`config.mk`:
```
export PLATFORM = ihp-sg13g2
export DESIGN_NAME = spi_target
export DESIGN_NICKNAME = d
export VERILOG_FILES = /design/src/rtl/spi_target.sv
export SDC_FILE = /design/constraint.sdc
export NUM_CORES = 1
export LEC_CHECK = 0
export ABC_CLOCK_PERIOD_IN_PS = 1400
export BUFFER_PORTS_ARGS = -buffer_cell sg13g2_buf_2
export CAP_MARGIN = 10
export CORE_ASPECT_RATIO = 0.75
export CORE_MARGIN = 22
export CORE_UTILIZATION = 55
export DETAILED_ROUTE_END_ITERATION = 8
export MAX_ROUTING_LAYER = Metal4
export PLACE_DENSITY = 0.8
export SYNTH_ARGS = -nofsm -noshare
export SYNTH_HDL_FRONTEND = slang
export SYNTH_SLANG_ARGS = --single-unit
```
`constraint.sdc`:
```
create_clock -name e -period 1.4 [get_ports e]
set_clock_uncertainty 0.1 [all_clocks]
set_input_delay 0.14 -clock e [delete_from_list [all_inputs] [get_ports e]]
set_output_delay 0.14 -clock e [all_outputs]
set_load 0.02 [all_outputs]
```
`src/rtl/spi_target.sv`:
```
// spi_target: mode 0 SPI responder clocked by e, single-entry RX/TX buffers; SPI_TARGET_MISO_HIZ_EN floats miso while idle.
module spi_target #(
  parameter int SYNC_STAGES = 2
) (
  input  logic       e,
  input  logic       _reset,
  input  logic       _ss,
  input  logic       sck,
  input  logic       mosi,
  output logic       miso,
  input  logic [7:0] tx_data,
  input  logic       tx_we,
  output logic       tx_empty,
  output logic [7:0] rx_data,
  output logic       rx_valid,
  input  logic       rx_re,
  output logic       overrun,
  output logic       busy
);
  localparam logic [0:0] IDLE   = 1'b0;
  localparam logic [0:0] ACTIVE = 1'b1;
  logic [SYNC_STAGES-1:0] ss_sync_q, sck_sync_q, mosi_sync_q;
  logic                   ss_hist_q, sck_hist_q;
  logic [0:0]             state_q, state_d;
  logic [2:0]             cnt_q, cnt_d;
  logic [7:0]             rx_sh_q, rx_sh_d, rx_data_q, rx_data_d;
  logic                   rx_valid_q, rx_valid_d, overrun_q, overrun_d;
  logic [7:0]             tx_buf_q, tx_buf_d, tx_sh_q, tx_sh_d;
  logic                   tx_empty_q, tx_empty_d;
  logic                   ss_s, sck_s, mosi_s, act;
  logic                   ss_fall, ss_rise, sck_rise, sck_fall, done, reload;
  assign ss_s     = ss_sync_q[SYNC_STAGES-1];
  assign sck_s    = sck_sync_q[SYNC_STAGES-1];
  assign mosi_s   = mosi_sync_q[SYNC_STAGES-1];
  assign act      = state_q == ACTIVE;
  assign ss_fall  = ss_hist_q & ~ss_s;
  assign ss_rise  = ~ss_hist_q & ss_s;
  assign sck_rise = act & sck_s & ~sck_hist_q;
  assign sck_fall = act & ~sck_s & sck_hist_q;
  assign done     = sck_rise & (cnt_q == 3'd7);
  // a byte boundary reloads the shifter; a coincident tx_we bypasses the buffer
  assign reload   = ss_fall | (sck_fall & (cnt_q == 3'd0));
  always_comb begin
    state_d    = ss_fall ? ACTIVE : ss_rise ? IDLE : state_q;
    cnt_d      = (ss_fall | ss_rise) ? 3'd0 : sck_rise ? cnt_q + 3'd1 : cnt_q;
    rx_sh_d    = sck_rise ? {rx_sh_q[6:0], mosi_s} : rx_sh_q;
    rx_data_d  = done ? rx_sh_d : rx_data_q;
    rx_valid_d = done | (rx_valid_q & ~rx_re);
    overrun_d  = rx_re ? 1'b0 : overrun_q | (done & rx_valid_q);
    tx_buf_d   = tx_we ? tx_data : tx_buf_q;
    tx_empty_d = reload | (tx_empty_q & ~tx_we);
    tx_sh_d    = reload ? (tx_we ? tx_data : tx_empty_q ? 8'hFF : tx_buf_q)
               : sck_fall ? {tx_sh_q[6:0], 1'b1} : tx_sh_q;
  end
  always_ff @(posedge e or negedge _reset) begin
    if (!_reset) begin
      ss_sync_q   <= '1;
      sck_sync_q  <= '0;
      mosi_sync_q <= '0;
      ss_hist_q   <= 1'b1;
      sck_hist_q  <= 1'b0;
      state_q     <= IDLE;
      cnt_q       <= 3'd0;
      rx_sh_q     <= 8'h00;
      rx_data_q   <= 8'h00;
      rx_valid_q  <= 1'b0;
      overrun_q   <= 1'b0;
      tx_buf_q    <= 8'hFF;
      tx_empty_q  <= 1'b1;
      tx_sh_q     <= 8'hFF;
    end else begin
      ss_sync_q   <= {ss_sync_q[SYNC_STAGES-2:0], _ss};
      sck_sync_q  <= {sck_sync_q[SYNC_STAGES-2:0], sck};
      mosi_sync_q <= {mosi_sync_q[SYNC_STAGES-2:0], mosi};
      ss_hist_q   <= ss_s;
      sck_hist_q  <= sck_s;
      state_q     <= state_d;
      cnt_q       <= cnt_d;
      rx_sh_q     <= rx_sh_d;
      rx_data_q   <= rx_data_d;
      rx_valid_q  <= rx_valid_d;
      overrun_q   <= overrun_d;
      tx_buf_q    <= tx_buf_d;
      tx_empty_q  <= tx_empty_d;
      tx_sh_q     <= tx_sh_d;
    end
  end
`ifdef SPI_TARGET_MISO_HIZ_EN
  assign miso = act ? tx_sh_q[7] : 1'bz;
`else
  assign miso = act & tx_sh_q[7];
`endif
  assign rx_data  = rx_data_q;
  assign rx_valid = rx_valid_q;
  assign overrun  = overrun_q;
  assign tx_empty = tx_empty_q;
  assign busy     = act;
endmodule
```
`ihp-sg13g2_excerpts/config.mk`:
```
# Some lines of ihp-sg13g2/config.mk
# The design's config.mk overrides what is set with ?=.
export DONT_USE_CELLS += \
sg13g2_lgcp_1 \
sg13g2_sighold \
sg13g2_slgcp_1 \
sg13g2_dfrbp_2
export CORE_MARGIN ?= 17.5
export PLACE_DENSITY ?= 0.65
export MIN_ROUTING_LAYER    ?= Metal2
export MAX_ROUTING_LAYER    ?= Metal5
```
`ihp-sg13g2_excerpts/tech.lef`:
```
# Some lines of ihp-sg13g2/lef/sg13g2_tech.lef
LAYER Metal1
  TYPE ROUTING ;
  DIRECTION HORIZONTAL ;
  PITCH 0.42 ;
  WIDTH 0.16 ;
END Metal1
LAYER Metal2
  TYPE ROUTING ;
  DIRECTION VERTICAL ;
  PITCH 0.48 ;
  WIDTH 0.20 ;
END Metal2
LAYER Metal3
  TYPE ROUTING ;
  DIRECTION HORIZONTAL ;
  PITCH 0.42 ;
  WIDTH 0.20 ;
END Metal3
LAYER Metal4
  TYPE ROUTING ;
  DIRECTION VERTICAL ;
  PITCH 0.48 ;
  WIDTH 0.20 ;
END Metal4
LAYER Metal5
  TYPE ROUTING ;
  DIRECTION HORIZONTAL ;
  PITCH 0.42 ;
  WIDTH 0.20 ;
END Metal5
# Some lines of ihp-sg13g2/lef/sg13g2_stdcell.lef
SITE CoreSite
  CLASS CORE ;
  SIZE 0.48 BY 3.78 ;
END CoreSite
```
`ihp-sg13g2_excerpts/setRC.tcl`:
```
# Some lines of ihp-sg13g2/setRC.tcl
# kohm/um and pF/um, for estimates until the routed wires are extracted.
set_layer_rc -layer Metal2 -resistance 2.53519E-03 -capacitance 1.69121E-04
set_layer_rc -layer Metal3 -resistance 1.54329E-03 -capacitance 1.82832E-04
set_layer_rc -layer Metal4 -resistance 6.31424E-04 -capacitance 1.66454E-04
set_layer_rc -layer Metal5 -resistance 6.84051E-04 -capacitance 8.57431E-05
set_wire_rc -signal -resistance 2.07259E-03 -capacitance 1.73072E-04
set_wire_rc -clock -resistance 2.48603E-03 -capacitance 1.44812E-04
```
`ihp-sg13g2_excerpts/cells.lib`:
```
/* Parts of the Liberty data used for synthesis and timing (excerpt, values as in the source).
   Cells: for some kinds of gate, the type with the most instances after synthesis of run 1. It also
   covers part of the worst setup path after synthesis of run 1. Delay tables are given for some
   arcs of that path, cut to the rows and columns near its slews and loads. Of an arc's conditions,
   only those that set its delay on the path are kept. Other cells, attributes and tables are
   omitted. */
/* ihp-sg13g2/lib/sg13g2_stdcell_typ_1p20V_25C.lib */
library (sg13g2_stdcell_typ_1p20V_25C) {
  delay_model : table_lookup;
  capacitive_load_unit (1,pf);
  leakage_power_unit : "1pW";
  time_unit : "1ns";
  voltage_unit : "1V";
  input_threshold_pct_fall : 50;
  input_threshold_pct_rise : 50;
  nom_temperature : 25;
  nom_voltage : 1.2;
  output_threshold_pct_fall : 50;
  output_threshold_pct_rise : 50;
  slew_lower_threshold_pct_fall : 20;
  slew_lower_threshold_pct_rise : 20;
  slew_upper_threshold_pct_fall : 80;
  slew_upper_threshold_pct_rise : 80;
  operating_conditions (sg13g2_stdcell_typ_1p20V_25C) {
    process : 1;
    temperature : 25;
    voltage : 1.2;
  }
  lu_table_template (TIMING_DELAY_7x7ds1) {
    variable_1 : input_net_transition;
    variable_2 : total_output_net_capacitance;
  }
  cell (sg13g2_and2_1) {
    area : 9.072;
    pin (X) {
      direction : "output";
      function : "(A*B)";
      max_capacitance : 0.3;
      timing () {
        related_pin : "B";
        timing_sense : positive_unate;
        timing_type : combinational;
        cell_rise (TIMING_DELAY_7x7ds1) {
          index_1 ("0.0966, 0.174");
          index_2 ("0.001, 0.0234");
          values ( \
            "0.101782, 0.171414", \
            "0.12286, 0.19369" \
          );
        }
      }
    }
    pin (A) {
      direction : "input";
      capacitance : 0.00254256;
      rise_capacitance : 0.00254437;
      fall_capacitance : 0.00254074;
    }
    pin (B) {
      direction : "input";
      capacitance : 0.00253612;
      rise_capacitance : 0.0025895;
      fall_capacitance : 0.00248274;
    }
  }
  cell (sg13g2_buf_8) {
    area : 23.5872;
    pin (X) {
      direction : "output";
      function : "A";
      max_capacitance : 2.4;
      timing () {
        related_pin : "A";
        timing_sense : positive_unate;
        timing_type : combinational;
        cell_rise (TIMING_DELAY_7x7ds1) {
          index_1 ("0.0186, 0.0966");
          index_2 ("0.001, 0.1872");
          values ( \
            "0.0558704, 0.128711", \
            "0.0936785, 0.167695" \
          );
        }
      }
    }
    pin (A) {
      direction : "input";
      capacitance : 0.00856578;
      rise_capacitance : 0.00870885;
      fall_capacitance : 0.00842272;
    }
  }
  cell (sg13g2_dfrbpq_1) {
    area : 48.9888;
    cell_leakage_power : 510.516;
    pin (Q) {
      direction : "output";
      function : "IQ";
      max_capacitance : 0.3;
      timing () {
        related_pin : "CLK";
        timing_sense : non_unate;
        timing_type : rising_edge;
        cell_rise (TIMING_DELAY_7x7ds1) {
          index_1 ("0.0186, 0.0966");
          index_2 ("0.001, 0.0234, 0.039");
          values ( \
            "0.156312, 0.221556, 0.264872", \
            "0.193883, 0.259702, 0.303134" \
          );
        }
      }
    }
    pin (CLK) {
      direction : "input";
      capacitance : 0.00276968;
      rise_capacitance : 0.00296935;
      fall_capacitance : 0.00253673;
    }
    pin (D) {
      direction : "input";
      capacitance : 0.00141962;
      rise_capacitance : 0.00140953;
      fall_capacitance : 0.00142972;
    }
    pin (RESET_B) {
      direction : "input";
      capacitance : 0.00508666;
      rise_capacitance : 0.00509659;
      fall_capacitance : 0.00507838;
    }
    ff (IQ,IQN) {
      clear : "RESET_B'";
      clocked_on : "CLK";
      next_state : "D";
    }
  }
  cell (sg13g2_mux2_1) {
    area : 18.144;
    cell_leakage_power : 246.339;
    pin (X) {
      direction : "output";
      function : "(!S*A0)+(S*A1)";
      max_capacitance : 0.3;
      timing () {
        related_pin : "S";
        timing_sense : negative_unate;
        timing_type : combinational;
        when : "(A0 * !A1)";
        cell_fall (TIMING_DELAY_7x7ds1) {
          index_1 ("0.0186, 0.0966, 0.174");
          index_2 ("0.001, 0.0234, 0.039");
          values ( \
            "0.138607, 0.204684, 0.240811", \
            "0.171992, 0.237997, 0.274246", \
            "0.193266, 0.259153, 0.295551" \
          );
        }
      }
    }
    pin (A0) {
      direction : "input";
      capacitance : 0.00278055;
      rise_capacitance : 0.00282301;
      fall_capacitance : 0.00273808;
    }
    pin (A1) {
      direction : "input";
      capacitance : 0.00288461;
      rise_capacitance : 0.0029269;
      fall_capacitance : 0.00284232;
    }
    pin (S) {
      direction : "input";
      capacitance : 0.00505031;
      rise_capacitance : 0.00509659;
      fall_capacitance : 0.00500403;
    }
  }
  cell (sg13g2_nand2_1) {
    area : 7.2576;
    cell_leakage_power : 81.2456;
    pin (Y) {
      direction : "output";
      function : "!(A*B)";
      max_capacitance : 0.3;
    }
    pin (A) {
      direction : "input";
      capacitance : 0.00288593;
      rise_capacitance : 0.00292764;
      fall_capacitance : 0.00284422;
    }
    pin (B) {
      direction : "input";
      capacitance : 0.00297812;
      rise_capacitance : 0.00309603;
      fall_capacitance : 0.0028602;
    }
  }
  cell (sg13g2_nand3b_1) {
    area : 12.7008;
    pin (Y) {
      direction : "output";
      function : "!(!A_N*B*C)";
      max_capacitance : 0.3;
      timing () {
        related_pin : "C";
        timing_sense : negative_unate;
        timing_type : combinational;
        cell_fall (TIMING_DELAY_7x7ds1) {
          index_1 ("0.0186, 0.0966, 0.174");
          index_2 ("0.001, 0.0234");
          values ( \
            "0.0602347, 0.196311", \
            "0.0852217, 0.226951", \
            "0.10193, 0.253028" \
          );
        }
      }
    }
    pin (A_N) {
      direction : "input";
      capacitance : 0.00222256;
      rise_capacitance : 0.00225252;
      fall_capacitance : 0.00219259;
    }
    pin (B) {
      direction : "input";
      capacitance : 0.00297309;
      rise_capacitance : 0.00307879;
      fall_capacitance : 0.00286738;
    }
    pin (C) {
      direction : "input";
      capacitance : 0.00298984;
      rise_capacitance : 0.00311115;
      fall_capacitance : 0.00286853;
    }
  }
  cell (sg13g2_nor3_2) {
    area : 16.3296;
    pin (Y) {
      direction : "output";
      function : "!(A+B+C)";
      max_capacitance : 0.6;
      timing () {
        related_pin : "C";
        timing_sense : negative_unate;
        timing_type : combinational;
        cell_rise (TIMING_DELAY_7x7ds1) {
          index_1 ("0.0966, 0.174");
          index_2 ("0.001, 0.0468, 0.078");
          values ( \
            "0.0695274, 0.282839, 0.420789", \
            "0.0837911, 0.313448, 0.451341" \
          );
        }
      }
    }
    pin (A) {
      direction : "input";
      capacitance : 0.00575969;
      rise_capacitance : 0.00569391;
      fall_capacitance : 0.00582547;
    }
    pin (B) {
      direction : "input";
      capacitance : 0.0057518;
      rise_capacitance : 0.00575015;
      fall_capacitance : 0.00575344;
    }
    pin (C) {
      direction : "input";
      capacitance : 0.00557185;
      rise_capacitance : 0.00574315;
      fall_capacitance : 0.00540054;
    }
  }
}
```
### Word level (Yosys, flattened, before mapping)

Cells that the tools add are included.

| word-level totals | value |
|---|---|
| register bits | 47 |
| word-level logic and storage cells | 53 |

| operators by class | value |
|---|---|
| add/subtract/negate cells | 1 |
| equal/unequal tests | 1 |
| multiplexer cells | 10 |
| bitwise gates (word level) | 23 |
| reductions and logical operators | 4 |

Operator list:

| operator | number |
|---|---|
| $mux W8 | 5 |
| $and A1 B1 Y1 | 12 |
| $mux W3 | 2 |
| $not A1 Y1 | 6 |
| $reduce_bool A2 Y1 | 3 |
| $or A1 B1 Y1 | 5 |
| $add A3 B1 Y3 const B | 1 |
| $eq A3 B3 Y1 const B | 1 |
| $logic_not A3 Y1 | 1 |
| $mux W1 | 3 |

### Longest topological paths before layout

Gate-level depths: netlist of run 1.

| depth | value |
|---|---|
| word-level depth | 6 |
| depth in mapped cells | 6 |
| gate-level depth less buffers | 4 |

### Worst setup path after synthesis of run 1

OpenSTA, ideal clock, no wires.

| timing | value |
|---|---|
| kind | flip-flop to flip-flop |
| start | register state_q, in the netlist busy |
| end | register rx_data_q[0], in the netlist rx_data[0] |
| library setup time | 0.122 ns |
| arrival time | 0.861 ns |
| required time | 1.178 ns |
| setup slack | 0.317 ns |
| stages on the path, launching flop included | 6 |
| buffers on the path | 1 |
| period minus slack after synthesis | 1.083 ns |
| cells stage by stage | dfrbpq_1 > nand3b_1 > nor3_2 > and2_1 > buf_8 > mux2_1 |

| between the ends | value |
|---|---|
| longest elaborated chain between the ends | 3 |

RTL lines:

| item | RTL line | source |
|---|---|---|
| start: declaration | 24 | `logic [0:0] state_q, state_d;` |
| start signal: assignment | 77 | `state_q <= state_d;` |
| $and A1 B1 Y1 * (2 in series) | 38 | `assign sck_rise = act & sck_s & ~sck_hist_q;` |
| $mux W8 or $and A1 B1 Y1 (tied branches) | 46, 40 |  |
| end signal: assignment | 80 | `rx_data_q <= rx_data_d;` |
| end: declaration | 26 | `logic [7:0] rx_sh_q, rx_sh_d, rx_data_q, rx_data_d;` |

Every way passes the cells marked *; elsewhere a longest branch is shown, timed or not.
A chain may end at the register's enable or synchronous reset.

### Worst setup path in the final report of run 1

| timing | value |
|---|---|
| start | register state_q, in the netlist busy |
| end | register rx_data_q[7], in the netlist rx_data[7] |

Same word-level chain as after synthesis.

### Cells and area after synthesis of run 1, for the excerpt's cell types

Cells by type:

| library cell | number | area (µm²) |
|---|---|---|
| dfrbpq_1 | 47 | 2302.5 |
| mux2_1 | 16 | 290.3 |
| nand2_1 | 11 | 79.8 |
| nor3_2 | 2 | 32.7 |
| nand3b_1 | 2 | 25.4 |
| and2_1 | 2 | 18.1 |
| buf_8 | 1 | 23.6 |
| other types (16) | 64 | 578.5 |
| all cells | 145 | 3350.9 |

### Slew, load and delay along the worst setup path after synthesis of run 1

OpenSTA, ideal clock, no wires.

| start of the path | value |
|---|---|
| kind | flip-flop to flip-flop |
| clock arrival at the launching flip-flop | 0.0000 ns |

Arcs:

| library cell | arc | edge in and out | input slew (ns) | load (pF) | arc delay (ns) |
|---|---|---|---|---|---|
| dfrbpq_1 | CLK to Q | rise to rise | 0.0000 | 0.0312 | 0.2342 |
| nand3b_1 | C to Y | rise to fall | 0.1345 | 0.0090 | 0.1453 |
| nor3_2 | C to Y | fall to rise | 0.1066 | 0.0108 | 0.1174 |
| and2_1 | B to X | rise to rise | 0.1147 | 0.0087 | 0.1308 |
| buf_8 | A to X | rise to rise | 0.0502 | 0.0408 | 0.0869 |
| mux2_1 | S to X | rise to fall | 0.0349 | 0.0014 | 0.1468 |

| at the end point | value |
|---|---|
| arrival time | 0.8614 ns |
| required time | 1.1779 ns |
| setup slack | 0.3165 ns |

==> results of run 1 <==
-- worst reg2reg max path: stages, from the launching register on --
cell	delay, ns
dfrbpq_1	0.23
nand3b_1	0.23
nor3_2	0.16
and2_1	0.26
mux2_1	0.21
-- registers in the layout, indices dropped and copies added, names as in the netlist --
register,flops
overrun,1
busy,1
rx_data,8
rx_sh_q,8
tx_empty,1
cnt_q,3
ss_sync_q,2
tx_sh_q,8
sck_hist_q,1
mosi_sync_q,2
sck_sync_q,2
ss_hist_q,1
rx_valid,1
tx_buf_q,8
-- report_power, final --
| group | internal (mW) | switching, mW |
|---|---|---|
| combinational | 0.123 | 0.112 |
| sequential | 2.04 | 0.0575 |
| clock | 0.238 | 0.270 |
-- final timing paths --
check                      cells after the start  slack [ns]                startpoint                       end
max reg2reg                                    4         0.1          busy$_DFFE_PN0P_    rx_data[7]$_DFFE_PN0P_
min in group asynchronous                      1        0.05                    _reset      rx_sh_q[2]$_DFF_PN0_
max in group asynchronous                      3        0.75                    _reset         overrun$_DFF_PN0_
min reg2reg                                    0        0.10  mosi_sync_q[0]$_DFF_PN0_  mosi_sync_q[1]$_DFF_PN0_
min                                            2        0.02                     tx_we   tx_buf_q[3]$_DFFE_PN1P_
max                                            4         0.1          busy$_DFFE_PN0P_    rx_data[7]$_DFFE_PN0P_
-- Yosys cell counts, drive strengths merged --
| cell | n | share of area |
|---|---|---|
| nand2b | 5 | 0.014 |
| nor2b | 3 | 0.0081 |
| a21o | 1 | 0.0038 |
| inv | 6 | 0.0097 |
| or2 | 1 | 0.0027 |
| buf | 7 | 0.024 |
| nor2 | 11 | 0.024 |
| dfrbpq | 47 | 0.69 |
| or3 | 1 | 0.0038 |
| xnor2 | 3 | 0.013 |
| nand2 | 11 | 0.024 |
| nand3 | 7 | 0.019 |
| nor3 | 3 | 0.012 |
| a22oi | 8 | 0.026 |
| nand3b | 2 | 0.0076 |
| mux2 | 16 | 0.087 |
| a21oi | 7 | 0.019 |
| o21ai | 4 | 0.011 |
| and2 | 2 | 0.0054 |
-- metal layers --
layer	up-vias	wire, um	share of wire	global-route usage
Metal5	-	0	0	-
Metal1	630	-	-	-
Metal4	0	47	0.0095	0
Metal3	10	2085	0.42	0.07370
Metal2	531	2805	0.57	0.1309
-- kinds of logic (layout without fill, tap and decap cells) --
| group | after synthesis | in the layout | synth area share |
|---|---|---|---|
| buf+inv | 13 | 64 | 0.03357 |
| simple gates | 46 | 46 | 0.1202 |
| mux | 16 | 16 | 0.08663 |
| compound gates | 20 | 20 | 0.05947 |
| flops | 47 | 47 | 0.6871 |
| xor+xnor | 3 | 3 | 0.01300 |
-- layout make-up --
cell class | count | area share
multi-input combinational | 85 | 0.2399
timing repair buffer | 48 | 0.1269
sequential | 47 | 0.5900
clock buffer | 9 | 0.03347
clock inverter | 1 | 0.001395
inverter | 6 | 0.008368
-- through the flow --
step / worst slack [ns] / utilization / cell area [um2] / power (mW)
final: 0.09755 / 0.6766 / 3903 / 2.838
after floorplan: 0.3165 / - / 3351 / 2.250
after global routing: 0.01514 / 0.6766 / 3903 / 2.925
after detailed placement: 0.1202 / 0.6247 / 3603 / 2.337
after CTS: 0.09972 / 0.6766 / 3903 / 2.855
after global placement: 0.1952 / 0.6247 / 3603 / 2.318
-- repair_timing --
item                                    CTS  global route
endpoints found under the setup margin    0             0
setup buffers                             0             0
hold buffers                             10             0
endpoints found under the hold margin    10             0
resized for setup                         0             0
==> results by group, run 1 <==
GRT
  • Initial antenna violation count: 0
  • GRT overflow: 0
  • First-pass GRT wire length: 7.934 mm
  • Vias in the first global route: 1266
  • Gr usage total: 0.06875
  • Largest net degree at the start of global routing: 9

STA
  • Max-fanout violation count: 0
  • Hold_ws: approximately 0.015 ns
  • Crit share post-route: 0.9303
  • F_max: 767.8 MHz
  • Worst rel slew slack: 0.8974
  • Worst-margin pin slew: approximately 0.26 ns
  • Final min period: 1.302 ns
  • RSZ-0062 raised after global routing: false
  • Setup violators final: 0
  • Final Hold Fails: 0
  • Final Max Tran Viols: 0
  • TNS Setup: 0 ns

Setup path
  • Worst Path Required: around 1.4 ns
  • Cell family with most CP delay: simple AND/OR/NAND/NOR gates
  • Setup Crit Path Kind: reg -> reg
  • Worst Path Buf+Inv: 0
  • Worst EP arrival: 1.31 ns
  • Worst stage delay on the critical path: 0.26 ns
  • Crit path cell chain: nand3b_1 -> nor3_2 -> and2_1 -> mux2_1
  • Worst path slowest cell: and2_1
  • CP endpoint kind: flip-flop
  • Worst Setup Start Kind: flip-flop
  • Crit Path Max Fanout: 8

Cells and area
  • Storage cell area: 2302 um2
  • Multi-input combinational cell area: 936.2 um2
  • Most frequent cells in the layout: 47 x dfrbpq_1, 31 x buf_2, 16 x mux2_1
  • P&R area growth vs syn: 16.46%
  • Final Non-Filler Cells: 196
  • Fillers: roughly 260
  • Final nets: around 210
  • Share of layout cells above drive strength 1: 0.2143
  • N_diodes: 0
  • Commonest non-fill, non-tap cell in the layout: dfrbpq_1

Clock tree
  • Skew-Pair Late Insertion Delay: around 0.22 ns
  • Sink Count: 47
  • CTS max path bufs: 2
  • CTS tree: built
  • Max H-tree Level: 3
  • Inserted Clock Buffers: 9
  • Clk root buf: buf_4
  • Clk slew on worst S/H paths: 0.04 ns

Outcome
  • Status: finished, final reports clean

Placed design
  • Global placement routability congestion: 0.5868
  • I/O Buffers: 27
  • # placed instances: 176
  • Hpwl dp: approximately 3.7 mm

Yosys
  • Synth Area per Inst: 23.11 um2
  • Synth warn: 1
  • Post-Synthesis Cell Area: approximately 3400 um2
  • Register bit total from synthesis: 47
  • Syn Nets: 160
  • Post-synthesis cell count: 145
  • Post-synth cell types: 23
  • Post-synthesis sequential area ratio: 0.6871

Power and ir drop
  • Peak supply drop: 2.970 mV
  • PwrDens: between 700 and 800 nW/um2
  • Leakage: 143.0 nW

Flow run
  • Max-cap violations: 0

Drt
  • DRT iter0 DRCs: 50
  • Antenna Violating Nets Remaining: 0
  • Via count: 1171
  • Routed vias/inst: 5.974
  • DRT Pass-1 Iters: 4
  • Residual DRC: 0
  • Overall routed net length: 4.938 mm
  • WL per Instance: around 25 um

Hold path
  • Worst hold path type: in -> reg

Floorplan
  • Die width: approximately 130 um
  • N_taps: 0
  • Row count: 17
  • Core area: 5768 um2
  • DIE AREA: 14970 um2
  • Die Y: 111.6 um
  • Initial Util: 0.5810
  • Top Ports: 28
Note: power is estimated with default switching activity, not from simulation.
==> run 2: changes to the inputs <==
PLACE_DENSITY = 0.77   (was 0.8)
==> results by group, run 2 (synthesized netlist as in run 1, its figures left out) <==
Outcome
  • Status: finished, final reports clean

STA
  • Max-fanout violation count: 0 (unchanged)
  • Worst rel slew slack: 0.9024 (+0.005049)
  • TNS Setup: 0 ns (unchanged)
  • RSZ-0062 raised after global routing: false
  • Final min period: 1.310 ns (+0.007699 ns)
  • Crit share post-route: 0.9358 (+0.005500)
  • Worst-margin pin slew: 0.2446 ns (-0.01266 ns)
  • Final Max Tran Viols: 0 (unchanged)
  • Setup violators final: 0 (unchanged)
  • Final Hold Fails: 0 (unchanged)
  • F_max: 763.3 MHz (-0.59%)

Clock tree
  • CTS tree: built
  • Skew-Pair Late Insertion Delay: 0.23 ns (about the same)
  • Clk slew on worst S/H paths: 0.05 ns (about the same)
  • Inserted Clock Buffers: 9 (unchanged)
  • Max H-tree Level: 3 (unchanged)
  • Clk root buf: buf_4
  • CTS max path bufs: 2 (unchanged)
  • PostCTS Resize Cnt: 0 (unchanged)
  • Sink Count: 47 (unchanged)

Placed design
  • Hpwl dp: 3.813 mm (+2.0%)
  • I/O Buffers: 27 (unchanged)
  • Placement Cell Area: 3614 um2 (+0.30%)
  • # placed instances: 178 (+1.1%)
  • Global placement routability congestion: 0.5993 (+2.1%)

Cells and area
  • Finished Cell Area: 3930 um2 (+0.70%)
  • Share of layout cells above drive strength 1: 0.2010 (-0.01328)
  • Commonest non-fill, non-tap cell in the layout: dfrbpq_1
  • Most frequent cells in the layout: 47 x dfrbpq_1, 29 x buf_2, 16 x mux2_1
  • Final Non-Filler Cells: 199 (+1.5%)
  • Final nets: 215 (+1.4%)
  • Fillers: 246 (-4.7%)
  • N_diodes: 0 (unchanged)
  • Final design utilization: 0.6813 (+0.004718)
  • P&R area growth vs syn: 17.27%

GRT
  • Vias in the first global route: 1273 (+0.55%)
  • GRT overflow: 0 (unchanged)
  • Largest net degree at the start of global routing: 9 (unchanged)
  • Initial antenna violation count: 0 (unchanged)
  • First-pass GRT wire length: 8.006 mm (+0.91%)
  • Gr usage total: 0.06904 (+0.0002861)

Hold path
  • Worst hold path endpoint: overrun$_DFF_PN0_
  • Hold path depth: 3 (+1)
  • Worst hold path type: in -> reg
  • Hold Crit Start: rx_re

Floorplan
  • DIE AREA: 14970 um2 (unchanged)
  • Initial Util: 0.5810 (unchanged)
  • Die width: 134.1 um (unchanged)
  • Die Y: 111.6 um (unchanged)
  • Core area: 5768 um2 (unchanged)
  • Top Ports: 28 (unchanged)
  • Row count: 17 (unchanged)
  • N_taps: 0 (unchanged)

Drt
  • Overall routed net length: 4.991 mm (+1.1%)
  • Via count: 1198 (+2.3%)
  • Routed vias/inst: 6.020 (+0.76%)
  • Residual DRC: 0 (unchanged)
  • DRT iter0 DRCs: 39 (-22%)
  • DRT Pass-1 Iters: 4 (unchanged)
  • Antenna Violating Nets Remaining: 0 (unchanged)
  • WL per Instance: 25.08 um (-0.45%)

Setup path
  • Reg2reg end: rx_data[1]$_DFFE_PN0P_
  • Worst R2R Setup Slack: 0.09 ns (about the same)
  • CP endpoint kind: flip-flop
  • Setup Crit Path Kind: reg -> reg
  • Worst stage delay on the critical path: 0.27 ns (about the same)
  • Worst Path Required: 1.41 ns (about the same)
  • Worst-case reg-to-reg path depth: 4 (unchanged)
  • Worst EP arrival: 1.32 ns (about the same)
  • Crit Path Max Fanout: 8 (unchanged)
  • Worst path slowest cell: and2_1
  • Worst Setup Start Kind: flip-flop
  • Crit path cell chain: nand3b_1 -> nor3_2 -> and2_1 -> mux2_1
  • R2R Path Start: busy$_DFFE_PN0P_

Power and ir drop
  • Psw: 0.4472 mW (+1.8%)
  • Internal power: 2.401 mW (+0.12%)
  • Peak supply drop: 4.695 mV (+58%)
  • Sw Share: 0.1570 (+0.002135)
  • Seq pwr share: 0.735 (-0.003)
  • Leakage: 144.6 nW (+1.2%)
  • Comb pwr share: 0.086 (+0.003)
  • PwrDens: 724.8 nW/um2 (-0.32%)
  • Power share of the clock group: 0.179 (about the same)

Flow run
  • Max-cap violations: 0 (unchanged)
run 2: power by group through the flow:
stage	clock network, mW	registers (mW)	logic [mW]
6_report	0.509	2.09	0.244
4_1_cts	0.524	2.10	0.245
3_3_place_gp	0	2.11	0.209
2_1_floorplan	0	2.10	0.151
3_5_place_dp	0	2.12	0.223
5_1_grt	0.564	2.11	0.270
run 2: metal layers:
metal / global-route usage / share of wire / vias up / wire (um)
Metal1: - / - / 637 / -
Metal2: 0.1335 / 0.57 / 540 / 2839
Metal3: 0.07251 / 0.41 / 21 / 2053
Metal4: 0 / 0.019 / 0 / 97
Metal5: - / 0 / - / 0
run 2: area by class of cell:
cell class / instances / area [um2] / share of cell area
Multi-Input combinational cell: 85 / 936.2 / 0.2382
Timing Repair Buffer: 51 / 522.5 / 0.1330
Clock buffer: 9 / 130.6 / 0.03324
Sequential cell: 47 / 2302 / 0.5859
Inverter: 6 / 32.66 / 0.008310
Clock inverter: 1 / 5.443 / 0.001385
run 2: how the worst max path moves through the flow:
stage	from	to	slack, ns	cells after the start
final	busy$_DFFE_PN0P_	rx_data[1]$_DFFE_PN0P_	0.09	4
after global placement	busy$_DFFE_PN0P_	rx_data[2]$_DFFE_PN0P_	0.20	4
after CTS	busy$_DFFE_PN0P_	rx_data[0]$_DFFE_PN0P_	0.08	4
after global routing	busy$_DFFE_PN0P_	rx_data[0]$_DFFE_PN0P_	0.007	4
after floorplan	busy$_DFFE_PN0P_	rx_data[0]$_DFFE_PN0P_	0.32	5
after detailed placement	busy$_DFFE_PN0P_	rx_data[3]$_DFFE_PN0P_	0.09	4
run 2: stage by stage:
stage	hold WS, ns	power (mW)	setup WS, ns
floorplan	0.07223	2.250	0.3165
global placement	0.08368	2.320	0.1990
detailed placement	0.08422	2.341	0.09045
CTS	0.006230	2.865	0.07817
global route	0.01913	2.939	0.007055
finish	0.01552	2.848	0.08985
run 2: critical path: cells and delay by family (launching register included):
kind,cells,cell delay (ns)
flops,1,0.22
simple gates,3,0.65
mux,1,0.21
run 2: what timing repair did:
| action | 4_1_cts | 5_1_grt |
|---|---|---|
| setup buffers | 0 | 0 |
| endpoints found under the hold margin | 10 | 0 |
| hold buffers | 11 | 0 |
==> run 3: changes to the inputs <==
--- a/config.mk
+++ b/config.mk
@@ -15,4 +15,5 @@
 export MAX_ROUTING_LAYER = Metal4
 export PLACE_DENSITY = 0.77
+export SLEW_MARGIN = 20
 export SYNTH_ARGS = -nofsm -noshare
 export SYNTH_HDL_FRONTEND = slang
==> constraint.sdc (replaced) <==
create_clock -name e -period 1.4 [get_ports e]
set_clock_uncertainty 0.1 [all_clocks]
set_input_delay 0.42 -clock e [delete_from_list [all_inputs] [get_ports e]]
set_output_delay 0.42 -clock e [all_outputs]
set_load 0.02 [all_outputs]
==> results by group, run 3 (synthesized netlist as in run 1, its figures left out) <==
Outcome
  • Status: finished, final reports clean

GRT
  • First-pass GRT wire length: 7.732 mm (-3.4%)
  • GRT overflow: 0 (unchanged)
  • Largest net degree at the start of global routing: 9 (unchanged)
  • Vias in the first global route: 1229 (-3.5%)
  • Gr usage total: 0.06675 (-0.002289)
  • Initial antenna violation count: 0 (unchanged)

Power and ir drop
  • Peak supply drop: 6.844 mV (+46%)
  • PwrDens: 747.0 nW/um2 (+3.1%)
  • Leakage: 147.7 nW (+2.1%)

Clock tree
  • Skew-Pair Late Insertion Delay: 0.22 ns (about the same)
  • Post-CTS Setup Inserts: 0 (unchanged)
  • Post-CTS Hold Buffers: 0 (-11)
  • Max H-tree Level: 3 (unchanged)
  • CTS tree: built
  • Clk root buf: buf_4
  • CTS max path bufs: 2 (unchanged)
  • Inserted Clock Buffers: 9 (unchanged)
  • PostCTS Resize Cnt: 0 (unchanged)
  • Clk slew on worst S/H paths: 0.05 ns (about the same)
  • Sink Count: 47 (unchanged)

Floorplan
  • DIE AREA: 14970 um2 (unchanged)
  • Top Ports: 28 (unchanged)
  • Core area: 5768 um2 (unchanged)
  • N_taps: 0 (unchanged)
  • Die width: 134.1 um (unchanged)
  • Initial Util: 0.5810 (unchanged)
  • Row count: 17 (unchanged)
  • Die Y: 111.6 um (unchanged)

Setup path
  • Worst R2R Setup Slack: 0.14 ns (+0.05 ns)
  • Worst Path Required: 1.41 ns (about the same)
  • R2R Path Start: busy$_DFFE_PN0P_
  • Worst-case reg-to-reg path depth: 4 (unchanged)
  • Reg2reg end: rx_data[3]$_DFFE_PN0P_
  • Crit Path Max Fanout: 8 (unchanged)
  • Worst EP arrival: 1.27 ns (-0.05 ns)
  • Setup Crit Path Kind: reg -> reg
  • CP endpoint kind: flip-flop
  • Worst Setup Start Kind: flip-flop

Drt
  • WL per Instance: 25.29 um (+0.82%)
  • Residual DRC: 0 (unchanged)
  • Overall routed net length: 4.779 mm (-4.2%)
  • DRT iter0 DRCs: 49 (+26%)
  • Antenna Violating Nets Remaining: 0 (unchanged)
  • Routed Metal4 length: 78 um (-20%)
  • DRT Metal2 WL: 2.753 mm (-3.0%)
  • DRT Pass-1 Iters: 4 (unchanged)
  • Via count: 1157 (-3.4%)
  • Routed vias/inst: 6.122 (+1.7%)
  • Routed Metal3 length: 1.946 mm (-5.2%)

Placed design
  • Hpwl dp: 3.684 mm (-3.4%)
  • Global placement routability congestion: 0.5932 (-1.0%)
  • I/O Buffers: 27 (unchanged)

STA
  • Final Hold Fails: 0 (unchanged)
  • Worst-margin pin slew: 0.2496 ns (+0.004935 ns)
  • Final Max Tran Viols: 0 (unchanged)
  • Setup violators final: 0 (unchanged)
  • F_max: 792.9 MHz (+3.9%)
  • Final min period: 1.261 ns (-0.04890 ns)
  • Hold_ws: 0.09535 ns (+0.07982 ns)
  • Max-fanout violation count: 0 (unchanged)
  • Worst rel slew slack: 0.9005 (-0.001968)
  • RSZ-0062 raised after global routing: false
  • TNS Setup: 0 ns (unchanged)
  • Crit share post-route: 0.9009 (-0.03493)

Hold path
  • Hold path depth: 0 (-3)
  • Worst hold path endpoint: ss_sync_q[1]$_DFF_PN1_
  • Hold Crit Start: ss_sync_q[0]$_DFF_PN1_
  • Worst hold path type: reg -> reg

Flow run
  • Max-cap violations: 0 (unchanged)

Cells and area
  • P&R area growth vs syn: 12.67%
  • Commonest non-fill, non-tap cell in the layout: dfrbpq_1
  • Most frequent cells in the layout: 47 x dfrbpq_1, 30 x buf_2, 16 x mux2_1
  • Final nets: 205 (-4.7%)
  • N_diodes: 0 (unchanged)
  • Share of layout cells above drive strength 1: 0.2222 (+0.02122)
  • Final design utilization: 0.6546 (-0.02674)
run 3: changes by cell type in the layout (fill, tap and decap cells not counted), sizes merged:
cell	delta
dlygate4sd3	-11
buf	+1
run 3: worst max-delay path by stage:
stage,start,end,depth (start not counted)
after global placement,busy$_DFFE_PN0P_,rx_data[1]$_DFFE_PN0P_,4
after CTS,busy$_DFFE_PN0P_,rx_data[3]$_DFFE_PN0P_,4
after global routing,busy$_DFFE_PN0P_,rx_data[3]$_DFFE_PN0P_,4
after floorplan,busy$_DFFE_PN0P_,rx_data[0]$_DFFE_PN0P_,5
final,busy$_DFFE_PN0P_,rx_data[3]$_DFFE_PN0P_,4
after detailed placement,busy$_DFFE_PN0P_,rx_data[1]$_DFFE_PN0P_,4
run 3: layout make-up:
| type | instances | area [um2] |
|---|---|---|
| multi-input cells | 85 | 936.2 |
| fillers | 268 | 1992 |
| clock buffers | 9 | 130.6 |
| clock inverters | 1 | 5.443 |
| repair buffers | 41 | 368.3 |
| flip-flops and latches | 47 | 2302 |
| inverters | 6 | 32.66 |
run 3: worst max-delay path: stages (launching register included):
cell and delay [ns]:
dfrbpq_1 0.22, nand3b_1 0.19, nor3_2 0.15, and2_1 0.27, mux2_1 0.21
run 3: where the power goes:
| part | internal (mW) | switching, mW |
|---|---|---|
| clock | 0.238 | 0.262 |
| sequential | 2.04 | 0.0577 |
| combinational | 0.112 | 0.114 |
run 3: metal layers:
metal   share of wire  track usage  vias to the layer above
Metal5              0            -                        -
Metal4          0.016    0.0006341                        0
Metal3           0.41      0.07227                       18
Metal2           0.58       0.1256                      516
Metal1              -            -                      623
run 3: through the flow:
step	total power [mW]	setup slack, ns	instance area [um2]	instances
after floorplan	2.250	0.3165	3351	145
after global placement	2.324	0.1923	3640	179
after detailed placement	2.341	0.1409	3640	179
after CTS	2.836	0.1338	3776	189
after global routing	2.916	0.05164	3776	189
final	2.820	0.1387	3776	189
